## src/rtl/fifo_rd_streamer.sv

```systemverilog
// Purpose: read-side master for a dual-clock FIFO; turns registered FIFO reads into a valid/ready stream.
// Latency: fifo_ren_o in cycle n -> word at m_data_o with m_valid_o=1 from cycle n+2 (buffer ahead empty);
//          en_i rising in IDLE -> earliest fifo_ren_o one cycle later.
// Backpressure: reads are only issued when a buffer slot is reserved, so m_ready_i low stalls reads, never drops.
//
// Ports:
//   clk_i, rst_i          read-domain clock, synchronous active-high reset
//   en_i                  1 = fetch from FIFO, 0 = stop issuing reads and drain
//   fifo_empty_i          FIFO empty flag (same clock domain)
//   fifo_ren_o            FIFO read enable
//   fifo_rdata_i          FIFO read data, valid the cycle after fifo_ren_o
//   m_valid_o/m_data_o    output stream word, held while m_ready_i is low
//   m_ready_i             downstream accept
//   idle_o                IDLE state: no read in flight, buffer empty
//   word_cnt_o            accepted output beats, wraps
module fifo_rd_streamer #(
  parameter int DATA_WIDTH = 32,
  parameter int OUT_DEPTH  = 4,
  parameter int CNT_WIDTH  = 16
) (
  input  logic                  clk_i,
  input  logic                  rst_i,
  input  logic                  en_i,
  input  logic                  fifo_empty_i,
  output logic                  fifo_ren_o,
  input  logic [DATA_WIDTH-1:0] fifo_rdata_i,
  output logic                  m_valid_o,
  output logic [DATA_WIDTH-1:0] m_data_o,
  input  logic                  m_ready_i,
  output logic                  idle_o,
  output logic [CNT_WIDTH-1:0]  word_cnt_o
);

  localparam int OCC_W = $clog2(OUT_DEPTH + 1);
  localparam int PTR_W = $clog2(OUT_DEPTH);
  localparam int LAST  = OUT_DEPTH - 1;
  localparam logic [OCC_W:0]   DEPTH_C  = OUT_DEPTH[OCC_W:0];
  localparam logic [PTR_W-1:0] LAST_PTR = LAST[PTR_W-1:0];

  typedef enum logic [1:0] {
    ST_IDLE = 2'd0,
    ST_RUN  = 2'd1,
    ST_STOP = 2'd2
  } state_t;

  state_t                state_q, state_d;
  logic [OCC_W-1:0]      occ_q, occ_d;
  logic                  inflight_q;
  logic [PTR_W-1:0]      rd_ptr_q, wr_ptr_q;
  logic [DATA_WIDTH-1:0] buf_q [OUT_DEPTH];
  logic [OCC_W:0]        reserved;
  logic                  push, pop;

  function automatic logic [PTR_W-1:0] ptr_inc(input logic [PTR_W-1:0] p);
    return (p == LAST_PTR) ? '0 : p + 1'b1;
  endfunction

  // Slots already committed: words held plus the word returning next cycle.
  // One extra bit so the sum never truncates.
  assign reserved = {1'b0, occ_q} + {{OCC_W{1'b0}}, inflight_q};

  // Depends only on registered state, the empty flag and reset; en_i and
  // m_ready_i reach it only through registers.
  assign fifo_ren_o = ~rst_i & (state_q == ST_RUN) & ~fifo_empty_i & (reserved < DEPTH_C);

  assign push      = inflight_q;
  assign m_valid_o = (occ_q != '0);
  assign pop       = m_valid_o & m_ready_i;
  assign m_data_o  = buf_q[rd_ptr_q];
  assign idle_o    = (state_q == ST_IDLE);

  always_comb begin
    occ_d = occ_q;
    case ({push, pop})
      2'b10:   occ_d = occ_q + 1'b1;
      2'b01:   occ_d = occ_q - 1'b1;
      default: occ_d = occ_q;
    endcase
  end

  // STOP looks at the next-cycle occupancy so idle_o rises the cycle right
  // after the last beat. No reads issue in STOP, so next inflight is 0, and a
  // word still in flight keeps occ_d non-zero.
  always_comb begin
    state_d = state_q;
    case (state_q)
      ST_IDLE: if (en_i) state_d = ST_RUN;
      ST_RUN:  if (!en_i) state_d = ST_STOP;
      ST_STOP: begin
        if (en_i)              state_d = ST_RUN;
        else if (occ_d == '0)  state_d = ST_IDLE;
      end
      default: state_d = ST_IDLE;
    endcase
  end

  always_ff @(posedge clk_i) begin
    if (rst_i) begin
      state_q    <= ST_IDLE;
      occ_q      <= '0;
      inflight_q <= 1'b0;
      rd_ptr_q   <= '0;
      wr_ptr_q   <= '0;
      word_cnt_o <= '0;
    end else begin
      state_q    <= state_d;
      occ_q      <= occ_d;
      inflight_q <= fifo_ren_o;
      if (push) wr_ptr_q <= ptr_inc(wr_ptr_q);
      if (pop) begin
        rd_ptr_q   <= ptr_inc(rd_ptr_q);
        word_cnt_o <= word_cnt_o + 1'b1;
      end
    end
  end

  // Entries cleared on reset so the head reads as zero out of reset.
  always_ff @(posedge clk_i) begin
    if (rst_i) begin
      for (int i = 0; i < OUT_DEPTH; i++) buf_q[i] <= '0;
    end else if (push) begin
      buf_q[wr_ptr_q] <= fifo_rdata_i;
    end
  end

endmodule

```

## config.mk

```make
export PLATFORM = ihp-sg13g2
export DESIGN_NAME = fifo_rd_streamer
export DESIGN_NICKNAME = d
export VERILOG_FILES = /design/src/rtl/fifo_rd_streamer.sv
export SDC_FILE = /design/constraint.sdc
export NUM_CORES = 1
export LEC_CHECK = 0
export BUFFER_PORTS_ARGS = -buffer_cell sg13g2_buf_4
export CORE_ASPECT_RATIO = 1.25
export CORE_MARGIN = 22
export CORE_UTILIZATION = 40
export CTS_BUF_LIST = sg13g2_buf_4
export CTS_CLUSTER_DIAMETER = 50
export DETAILED_ROUTE_END_ITERATION = 6
export GPL_ROUTABILITY_DRIVEN = 0
export GPL_TIMING_DRIVEN = 0
export HOLD_SLACK_MARGIN = 0.15
export PLACE_DENSITY_LB_ADDON = 0.1
export SLEW_MARGIN = 15
export SYNTH_ARGS = -nofsm -noshare
export SYNTH_HDL_FRONTEND = slang
export SYNTH_SLANG_ARGS = --single-unit
```

## constraint.sdc

```tcl
create_clock -name clk_i -period 1.2 [get_ports clk_i]
set_input_delay 0.06 -clock clk_i [delete_from_list [all_inputs] [get_ports clk_i]]
set_output_delay 0.06 -clock clk_i [all_outputs]
set_load 0.01 [all_outputs]
```

## ihp-sg13g2_excerpts/config.mk

```make
# Excerpt of ihp-sg13g2/config.mk
# A value set with ?= is a default, which the design's own settings replace.
export DONT_USE_CELLS += \
sg13g2_lgcp_1 \
sg13g2_sighold \
sg13g2_slgcp_1 \
sg13g2_dfrbp_2
export IO_PLACER_V ?= Metal2
export IO_PLACER_H ?= Metal3
export CORE_MARGIN ?= 17.5
export PLACE_DENSITY ?= 0.65
export MIN_ROUTING_LAYER    ?= Metal2
export MAX_ROUTING_LAYER    ?= Metal5
```

## ihp-sg13g2_excerpts/tech.lef

```lef
# Excerpt of ihp-sg13g2/lef/sg13g2_tech.lef
LAYER Metal1
  TYPE ROUTING ;
  DIRECTION HORIZONTAL ;
  PITCH 0.42 ;
  WIDTH 0.16 ;
END Metal1
LAYER Metal2
  TYPE ROUTING ;
  DIRECTION VERTICAL ;
  PITCH 0.48 ;
  WIDTH 0.20 ;
END Metal2
LAYER Metal3
  TYPE ROUTING ;
  DIRECTION HORIZONTAL ;
  PITCH 0.42 ;
  WIDTH 0.20 ;
END Metal3
LAYER Metal4
  TYPE ROUTING ;
  DIRECTION VERTICAL ;
  PITCH 0.48 ;
  WIDTH 0.20 ;
END Metal4
LAYER Metal5
  TYPE ROUTING ;
  DIRECTION HORIZONTAL ;
  PITCH 0.42 ;
  WIDTH 0.20 ;
END Metal5
# Excerpt of ihp-sg13g2/lef/sg13g2_stdcell.lef
SITE CoreSite
  CLASS CORE ;
  SIZE 0.48 BY 3.78 ;
END CoreSite
```

## ihp-sg13g2_excerpts/setRC.tcl

```tcl
# Excerpt of ihp-sg13g2/setRC.tcl
# kohm/um and pF/um, for estimates until the routed wires are extracted.
set_layer_rc -layer Metal2 -resistance 2.53519E-03 -capacitance 1.69121E-04
set_layer_rc -layer Metal3 -resistance 1.54329E-03 -capacitance 1.82832E-04
set_layer_rc -layer Metal4 -resistance 6.31424E-04 -capacitance 1.66454E-04
set_layer_rc -layer Metal5 -resistance 6.84051E-04 -capacitance 8.57431E-05
set_wire_rc -signal -resistance 2.07259E-03 -capacitance 1.73072E-04
set_wire_rc -clock -resistance 2.48603E-03 -capacitance 1.44812E-04
```

## ihp-sg13g2_excerpts/cells.lib

```liberty
/* An excerpt, not the whole library; the values are those that the flow read. Cells: for some kinds
   of gate, the type with the most total area after synthesis (run 1). It also covers part of the
   worst setup path after layout (run 1). Some of that path's arcs have their delay table, with only
   the index points near the path's slews and loads. Of an arc's conditions, only those that set its
   delay on the path are kept. Other cells, attributes and tables are omitted. */
/* ihp-sg13g2/lib/sg13g2_stdcell_typ_1p20V_25C.lib */
library (sg13g2_stdcell_typ_1p20V_25C) {
  delay_model : table_lookup;
  capacitive_load_unit (1,pf);
  leakage_power_unit : "1pW";
  time_unit : "1ns";
  voltage_unit : "1V";
  nom_temperature : 25;
  nom_voltage : 1.2;
  operating_conditions (sg13g2_stdcell_typ_1p20V_25C) {
    process : 1;
    temperature : 25;
    voltage : 1.2;
  }
  lu_table_template (TIMING_DELAY_7x7ds1) {
    variable_1 : input_net_transition;
    variable_2 : total_output_net_capacitance;
  }
  cell (sg13g2_buf_16) {
    area : 45.36;
    pin (X) {
      direction : "output";
      function : "A";
      max_capacitance : 4.8;
      timing () {
        related_pin : "A";
        timing_sense : positive_unate;
        timing_type : combinational;
        cell_rise (TIMING_DELAY_7x7ds1) {
          index_1 ("0.0186, 0.0966");
          index_2 ("0.001, 0.3744, 0.624");
          values ( \
            "0.0559696, 0.129942, 0.174003", \
            "0.09361, 0.168776, 0.212744" \
          );
        }
      }
    }
    pin (A) {
      direction : "input";
      capacitance : 0.0170499;
    }
  }
  cell (sg13g2_buf_4) {
    area : 14.5152;
    pin (X) {
      direction : "output";
      function : "A";
      max_capacitance : 1.2;
      timing () {
        related_pin : "A";
        timing_sense : positive_unate;
        timing_type : combinational;
        cell_fall (TIMING_DELAY_7x7ds1) {
          index_1 ("0.0186, 0.0966");
          index_2 ("0.001, 0.0936");
          values ( \
            "0.0624446, 0.126646", \
            "0.0998451, 0.165055" \
          );
        }
      }
    }
    pin (A) {
      direction : "input";
      capacitance : 0.00370215;
    }
  }
  cell (sg13g2_buf_8) {
    area : 23.5872;
    pin (X) {
      direction : "output";
      function : "A";
      max_capacitance : 2.4;
      timing () {
        related_pin : "A";
        timing_sense : positive_unate;
        timing_type : combinational;
        cell_rise (TIMING_DELAY_7x7ds1) {
          index_1 ("0.0966, 0.174");
          index_2 ("0.001, 0.1872");
          values ( \
            "0.0936785, 0.167695", \
            "0.118276, 0.194256" \
          );
        }
      }
    }
    pin (A) {
      direction : "input";
      capacitance : 0.00856578;
    }
  }
  cell (sg13g2_dfrbpq_1) {
    area : 48.9888;
    cell_leakage_power : 510.516;
    pin (Q) {
      direction : "output";
      function : "IQ";
      max_capacitance : 0.3;
    }
    pin (CLK) {
      direction : "input";
      capacitance : 0.00276968;
    }
    pin (D) {
      direction : "input";
      capacitance : 0.00141962;
    }
    pin (RESET_B) {
      direction : "input";
      capacitance : 0.00508666;
    }
    ff (IQ,IQN) {
      clear : "RESET_B'";
      clocked_on : "CLK";
      next_state : "D";
    }
  }
  cell (sg13g2_dfrbpq_2) {
    area : 50.8032;
    pin (Q) {
      direction : "output";
      function : "IQ";
      max_capacitance : 0.6;
      timing () {
        related_pin : "CLK";
        timing_sense : non_unate;
        timing_type : rising_edge;
        cell_rise (TIMING_DELAY_7x7ds1) {
          index_1 ("0.0186, 0.0966, 0.174");
          index_2 ("0.0468, 0.078");
          values ( \
            "0.239245, 0.282804", \
            "0.276785, 0.320311", \
            "0.302456, 0.345941" \
          );
        }
      }
    }
    pin (CLK) {
      direction : "input";
      capacitance : 0.00277906;
    }
    pin (D) {
      direction : "input";
      capacitance : 0.00142328;
    }
    pin (RESET_B) {
      direction : "input";
      capacitance : 0.00513072;
    }
    ff (IQ,IQN) {
      clear : "RESET_B'";
      clocked_on : "CLK";
      next_state : "D";
    }
  }
  cell (sg13g2_mux4_1) {
    area : 38.1024;
    cell_leakage_power : 464.975;
    pin (X) {
      direction : "output";
      function : "(A0*(!S0*!S1))+(A1*(S0*!S1))+(A2*(!S0*S1))+(A3*(S0*S1))";
      max_capacitance : 0.3;
      timing () {
        related_pin : "S0";
        timing_sense : negative_unate;
        timing_type : combinational;
        when : "(A2 * !A3 * S1)";
        cell_fall (TIMING_DELAY_7x7ds1) {
          index_1 ("0.0186, 0.0966, 0.174");
          index_2 ("0.001, 0.0234");
          values ( \
            "0.194835, 0.275779", \
            "0.234428, 0.315231", \
            "0.259685, 0.3404" \
          );
        }
      }
    }
    pin (A0) {
      direction : "input";
      capacitance : 0.0027824;
    }
    pin (A1) {
      direction : "input";
      capacitance : 0.00275974;
    }
    pin (A2) {
      direction : "input";
      capacitance : 0.00278105;
    }
    pin (A3) {
      direction : "input";
      capacitance : 0.00284281;
    }
    pin (S0) {
      direction : "input";
      capacitance : 0.00824878;
    }
    pin (S1) {
      direction : "input";
      capacitance : 0.00501805;
    }
  }
  cell (sg13g2_nand2b_1) {
    area : 9.072;
    cell_leakage_power : 128.618;
    pin (Y) {
      direction : "output";
      function : "!(!A_N*B)";
      max_capacitance : 0.3;
    }
    pin (A_N) {
      direction : "input";
      capacitance : 0.00224218;
    }
    pin (B) {
      direction : "input";
      capacitance : 0.00302537;
    }
  }
  cell (sg13g2_o21ai_1) {
    area : 9.072;
    cell_leakage_power : 126.64;
    pin (Y) {
      direction : "output";
      function : "!((A1+A2)*B1)";
      max_capacitance : 0.3;
    }
    pin (A1) {
      direction : "input";
      capacitance : 0.00337155;
    }
    pin (A2) {
      direction : "input";
      capacitance : 0.0033406;
    }
    pin (B1) {
      direction : "input";
      capacitance : 0.00320963;
    }
  }
}
```

# == Use of the excerpt's cells after synthesis (run 1) ==
# synth_cells_by_type
lib_cell,count,total_area_um2
dfrbpq_1,156,7642.3
mux4_1,32,1219.3
nand2b_1,99,898.1
o21ai_1,97,880.0
buf_8,4,94.3
buf_4,3,43.5
types not in the excerpt (24),327,2814.7
total,718,13592.3

# == Cell delays on the worst setup path of the routed design (run 1) ==
# Loads are pin plus wire capacitance. Wire resistance can move a delay away from a plain table lookup.
# layout_path_start
path_kind,flip-flop to output port
launch_clock_arrival_ns,0.3878
# layout_arcs
lib_cell,arc,edge_in_out,wire_delay_in_ns,input_transition_ns,fanout,output_load_pF,arc_delay_ns,out_arrival_ns
dfrbpq_2,CLK->Q,rise->rise,0.0000,0.0420,5,0.0475,0.2507,0.6385
buf_8,A->X,rise->rise,0.0015,0.1036,2,0.0304,0.1075,0.7475
buf_16,A->X,rise->rise,0.0003,0.0315,8,0.1099,0.0826,0.8304
mux4_1,S0->X,rise->fall,0.0007,0.0401,1,0.0142,0.2534,1.0845
buf_4,A->X,fall->fall,0.0004,0.0729,1,0.0132,0.0970,1.1819
# layout_path_end
arrival_ns,1.1821
t_required_ns,1.1400
slack_ns,-0.0421

==> results of run 1 <==
-- sequential cells by signal, indices dropped and copies added, names as in the netlist, named ones only --
signal / count
word_cnt_o: 16
occ_q: 3
state_q: 2
wr_ptr_q: 2
rd_ptr_q: 2
buf_q: 128
inflight_q: 1
-- per-layer routing --
layer | track usage | vias to the layer above | wire (um)
Metal5 | 0 | - | 4
Metal4 | 0 | 2 | 467
Metal3 | 0.122 | 77 | 13200
Metal2 | 0.185 | 2711 | 15700
Metal1 | - | 3227 | -
-- cells in the final DEF, fill, tap and decap left out, types with 7 or more instances in the layout --
cell type and n:
inv_1 41, dfrbpq_2 8, nand2b_1 99, xnor2_1 10, mux4_1 32, o21ai_1 97, nor4_1 9, a22oi_1 32
buf_4 147, tiehi 156, buf_1 42, dfrbpq_1 148, nand2_1 100, nor2_1 26, buf_8 36, xor2_1 8
dlygate4sd3_1 39, nand3_1 7, buf_2 31
-- metrics by stage --
stage / setup slack (ps) / util / total power [mW] / instance area (um2)
5_1_grt: -133 / 0.553 / 11.0 / 18600
3_3_place_gp: -3.84 / 0.475 / 7.77 / 16000
4_1_cts: -94.2 / 0.543 / 10.7 / 18300
6_report: -42.1 / 0.553 / 10.7 / 18600
2_1_floorplan: 148 / - / 7.56 / 14700
3_5_place_dp: -532 / 0.485 / 7.79 / 16300
-- kinds of logic (layout without fill, tap and decap cells) --
family | count (synthesis) | after routing | synth area share
DFF | 156 | 156 | 0.562
xor gates and xnor gates | 18 | 18 | 0.0192
other | 1 | 156 | 0.000534
buffers and inverters | 98 | 340 | 0.0569
and+or+nand+nor | 274 | 274 | 0.171
muxes | 37 | 37 | 0.0964
AOI/OAI and AO/OA | 134 | 134 | 0.0940
-- final cells by class --
type | count | share of cell area
Tie cell | 156 | 0.0609
Clock inverter | 4 | 0.00117
Clock buffer | 49 | 0.0383
Buffer | 57 | 0.0372
Inverter | 38 | 0.0114
Multi-Input combinational cell | 463 | 0.281
Timing Repair Buffer | 192 | 0.158
Sequential cell | 156 | 0.412
-- path summary, 6_finish.rpt --
path / from / to / slack, ps
min: en_i / state_q[0] / 210
min reg2reg: state_q[1] / state_q[1] / 280
max reg2reg: inflight_q / buf_q[1][26] / 50
max: flip-flop / m_data_o[1] / -40
-- what timing repair did --
item,CTS,global route
pin swaps,2,4
hold buffers,39,0
setup endpoints to repair,153,145
hold endpoints to repair,137,0
resized for setup,103,38
setup buffers,10,9
-- where the power goes --
part | switching, mW | total, mW | internal [mW]
combinational | 0.301 | 0.764 | 0.463
sequential | 0.0204 | 7.09 | 7.07
clock | 1.33 | 2.83 | 1.50
-- worst max-delay path, delay by kind of cell, from the launching register on --
family | cells | cell delay, ps
mux | 1 | 250
buf+inv | 3 | 290
flops | 1 | 250
==> flow_metrics.py, run 1 <==
metrics = {
    "global_route": {
        "grt_max_degree": 17,
        "antenna_found_initial": 0,
        "grt_pass1_wl_mm": 44.4,
        "grt_use_total": 0.0750,
        "grt_pass1_vias": 6474,
        "grt-ovfl-total": 0,
    },
    "setup_path": {
        "max_stage_delay_ps": 250,
        "cp-start-kind": "flip-flop",
        "reg2regPathDepth": 10,
        "crit_chain": "buf_8 > buf_16 > mux4_1 > buf_4",
        "worstSetupPathType": "flip-flop to output pin",
        "cp-end-kind": "output pin",
        "crit_fanout": 8,
        "crit_slowest_cell": "dfrbpq_2",
        "arrival_ps": 1180,
        "worst_ep_required_time_ps": 1140,
    },
    "route": {
        "drc_errors": 0,
        "routed_wl_mm": 29.3,
        "drtAntennaViolNets": 0,
        "drt-initial-drc-count": 200,
        "num_vias": 6017,
        "wl_per_cell_um": 26.3,
        "viasPerCell": 5.40,
        "dr.pass1.iters": 4,
    },
    "yosys": {
        "yosys.cell_types.count": 30,
        "synthTopCellsByArea": "dfrbpq_1 (56%), mux4_1 (9.0%), nand2b_1 (6.6%)",
        "synthCells": 718,
        "synth_area_leader_cell": "dfrbpq_1",
        "ys_seq_area_frac": 0.562,
        "syn_area_um2": 13600,
        "syn_avg_cell_area_um2": 18.9,
        "synth_top_cell_area_share": 0.562,
        "synth.most_common_cell": "dfrbpq_1",
        "synth_seq_cells": 156,
        "netlist_top_cells_count": "dfrbpq_1 (156), nand2_1 (103), nand2b_1 (99)",
        "synth_warnings": 1,
        "synth_ff_type": "dfrbpq_1",
    },
    "die": {
        "ios": 88,
        "die_x_um": 209,
        "coreArea_um2": 33600,
        "dieHeight_um": 250,
        "floorplan.initialDensity": 0.404,
        "dieArea_um2": 52200,
        "nWellTaps": 0,
        "row_count": 54,
    },
    "sta": {
        "slew_violations": 0,
        "drv_fanout": 1,
        "tightest_slew_ps": 204,
        "fin_crit_sh": 1.04,
        "skew_ps": 7.72,
        "period_minus_slack_ps": 1240,
        "relSlewSlack": 0.919,
        "fin_tns_setup_ps": -179,
        "fin_hold_ws_ps": 206,
        "rsz0062_at_grt": "true",
        "finalSetupViolCount": 15,
        "finalHoldViolations": 0,
        "setup_ws_ps": -42.1,
        "clock.fmax_mhz": 805,
    },
    "clock_tree": {
        "cts_tree": "done",
        "clk_latency_ps": 390,
        "root_buffer": "buf_4",
        "cts_made_buffers": 49,
        "cts.sinks": 156,
        "h-tree-depth": 5,
        "clock_path_buffers": 3,
        "clk_pin_slew_ps": 40,
    },
    "layout": {
        "multiInputGateArea_um2": 5230,
        "fill_cells": 1844,
        "final_cells": 1115,
        "fin_nets": 1150,
        "area.sequential_um2": 7660,
        "antenna-diode-count": 0,
        "drive_above_1_share": 0.213,
        "synthToLayoutAreaGrowth_pct": 36.8,
    },
    "outcome": {
        "status": "finished, violations left",
        "violations": "fanout limit, setup timing",
    },
    "power": {
        "p_leak_nw": 1060,
        "power_density_nw_per_um2": 575,
        "vdd_ir_drop_max_mv": 6.49,
    },
    "placement": {
        "io_buffer_count": 85,
        "numPlacedInstances": 1007,
        "place.detailed.hpwl_mm": 21.2,
    },
    "min_path": {
        "hold_path.class": "input port to flip-flop",
        "whs_path_depth": 4,
    },
    "flow_run": {
        "drv.max_cap_violation_count": 0,
    },
}
No activity file was read; power rests on OpenSTA's default activity.
==> run 2: changes to the inputs <==
Clock period 1.2 ns to 1.5 ns, I/O delays scaled along.
==> flow_metrics.py, run 2 (same netlist as run 1, synthesis figures left out) <==
metrics = {
    "outcome": {
        "status": "finished, violations left",
        "violations": "fanout limit",
    },
    "clock_tree": {
        "clk_latency_ps": 400,
        "cts_made_buffers": 49,
        "root_buffer": "buf_4",
        "clock_path_buffers": 3,
        "cts.sinks": 156,
        "cts_tree": "done",
        "h-tree-depth": 5,
        "cts_setup_buffers": 0,
        "clk_pin_slew_ps": 40,
    },
    "sta": {
        "fin_hold_ws_ps": 181,
        "finalSetupViolCount": 0,
        "clock.fmax_mhz": 718,
        "slew_violations": 0,
        "tightest_slew_ps": 292,
        "finalHoldViolations": 0,
        "fin_crit_sh": 0.928,
        "drv_fanout": 1,
        "relSlewSlack": 0.884,
        "period_minus_slack_ps": 1390,
        "rsz0062_at_grt": "false",
        "fin_tns_setup_ps": 0,
        "skew_ps": 8.01,
    },
    "min_path": {
        "hold_path.class": "input port to flip-flop",
    },
    "setup_path": {
        "cp-start-kind": "flip-flop",
        "critical_path_buf_inv_count": 4,
        "worst_ep_required_time_ps": 1770,
        "worstSetupPathType": "flip-flop to flip-flop",
        "crit_slowest_cell": "buf_1",
        "arrival_ps": 1660,
        "max_stage_delay_ps": 250,
        "cp-end-kind": "flip-flop",
        "crit_chain": "nand2_1 > nor3_1 > buf_2 > buf_1 > buf_1 > buf_1 > o21ai_1",
        "crit_family": "buffers and inverters",
        "crit_top_cell": "buf_1",
        "crit_fanout": 8,
    },
    "power": {
        "power_density_nw_per_um2": 474,
        "vdd_ir_drop_max_mv": 5.20,
        "p_leak_nw": 1080,
    },
    "route": {
        "viasPerCell": 5.38,
        "routed_wl_mm": 28.9,
        "drt-initial-drc-count": 204,
        "metal2Wirelength_mm": 15.6,
        "wl_per_cell_um": 26.2,
        "dr_wl_metal4_um": 184,
        "num_vias": 5945,
        "dr.pass1.iters": 4,
        "drc_errors": 0,
        "wl_metal3_mm": 13.1,
        "drtAntennaViolNets": 0,
    },
    "placement": {
        "io_buffer_count": 85,
        "placed_cell_area_um2": 16300,
        "place.detailed.hpwl_mm": 21.2,
    },
    "die": {
        "nWellTaps": 0,
        "floorplan.initialDensity": 0.404,
        "dieHeight_um": 250,
        "die_x_um": 209,
        "row_count": 54,
        "ios": 88,
        "coreArea_um2": 33600,
        "dieArea_um2": 52200,
    },
    "layout": {
        "fill_cells": 1902,
        "most-common-layout-cells": "tiehi (156), dfrbpq_1 (155), buf_4 (143), nand2_1 (102), nand2b_1 (99)",
        "design_area_um2": 17900,
        "drive_above_1_share": 0.177,
        "final_common_cell": "tiehi",
        "antenna-diode-count": 0,
        "synthToLayoutAreaGrowth_pct": 32.0,
        "area.sequential_um2": 7640,
        "largest_reg_flops": 128,
        "top_regs": "buf_q: 128 flops, word_cnt_o: 16 flops, occ_q: 3 flops",
        "regMostFlops": "buf_q",
        "multiInputGateArea_um2": 5190,
        "fin_nets": 1141,
    },
    "global_route": {
        "grt_max_degree": 17,
        "grt-ovfl-total": 0,
        "grt_use_total": 0.0744,
        "grt_pass1_wl_mm": 44.0,
        "grt_pass1_vias": 6496,
        "antenna_found_initial": 0,
    },
    "flow_run": {
        "drv.max_cap_violation_count": 0,
    },
}
-- run 2: cell types whose count changed in the layout (fill, tap and decap cells not counted), sizes merged --
cell	previous run	this run
buf	259	241
dlygate4sd3	39	48
-- run 2: final timing paths --
check	slack [ps]	endpoint	depth (start not counted)	startpoint
setup / recovery	110	buf_q[2][1]	7	wr_ptr_q[1]
hold / removal	180	buf_q[2][31]	6	rst_i
setup reg to reg	110	buf_q[2][1]	7	wr_ptr_q[1]
hold reg to reg	300	buf_q[2][8]	2	buf_q[2][8]
-- run 2: stage by stage --
| stage | std cells | setup slack (ps) | power (mW) | util |
|---|---|---|---|---|
| final | 1106 | 107 | 8.50 | 0.534 |
| after global routing | 1106 | 5.31 | 8.78 | 0.534 |
| after CTS | 1105 | 8.91 | 8.53 | 0.530 |
| after detailed placement | 1007 | -232 | 6.23 | 0.485 |
| after global placement | 958 | 296 | 6.22 | 0.475 |
| after floorplan | 873 | 448 | 6.05 | - |
-- run 2: routing by layer --
metal / part of all wire / vias up / track usage
Metal5: 0 / - / 0
Metal4: 0.0064 / 0 / 0
Metal3: 0.45 / 51 / 0.122
Metal2: 0.54 / 2687 / 0.182
Metal1: - / 3207 / -
-- run 2: what timing repair did --
action	CTS	global route
hold buffers	46	2
endpoints found under the setup margin	62	104
resized for setup	16	25
endpoints found under the hold margin	136	2
-- run 2: cell type report --
cell class	count	share of cell area
sequential	156	0.426
buffer	58	0.0308
clock buffer	49	0.0396
tie	156	0.0631
multi-input combinational	463	0.289
timing repair buffer	182	0.139
inverter	38	0.0118
clock inverter	4	0.00121
-- run 2: report_power, final --
part / internal [mW] / total (mW) / switching [mW]
clock network: 1.20 / 2.26 / 1.06
registers: 5.66 / 5.67 / 0.0157
logic: 0.331 / 0.564 / 0.233
total: 7.19 / 8.50 / 1.31
-- run 2: worst min-delay path: cells and delay by family --
family,cells,cell delay [ps]
AOI/OAI and AO/OA,1,40
buffers and inverters,3,310
and+or+nand+nor,2,120
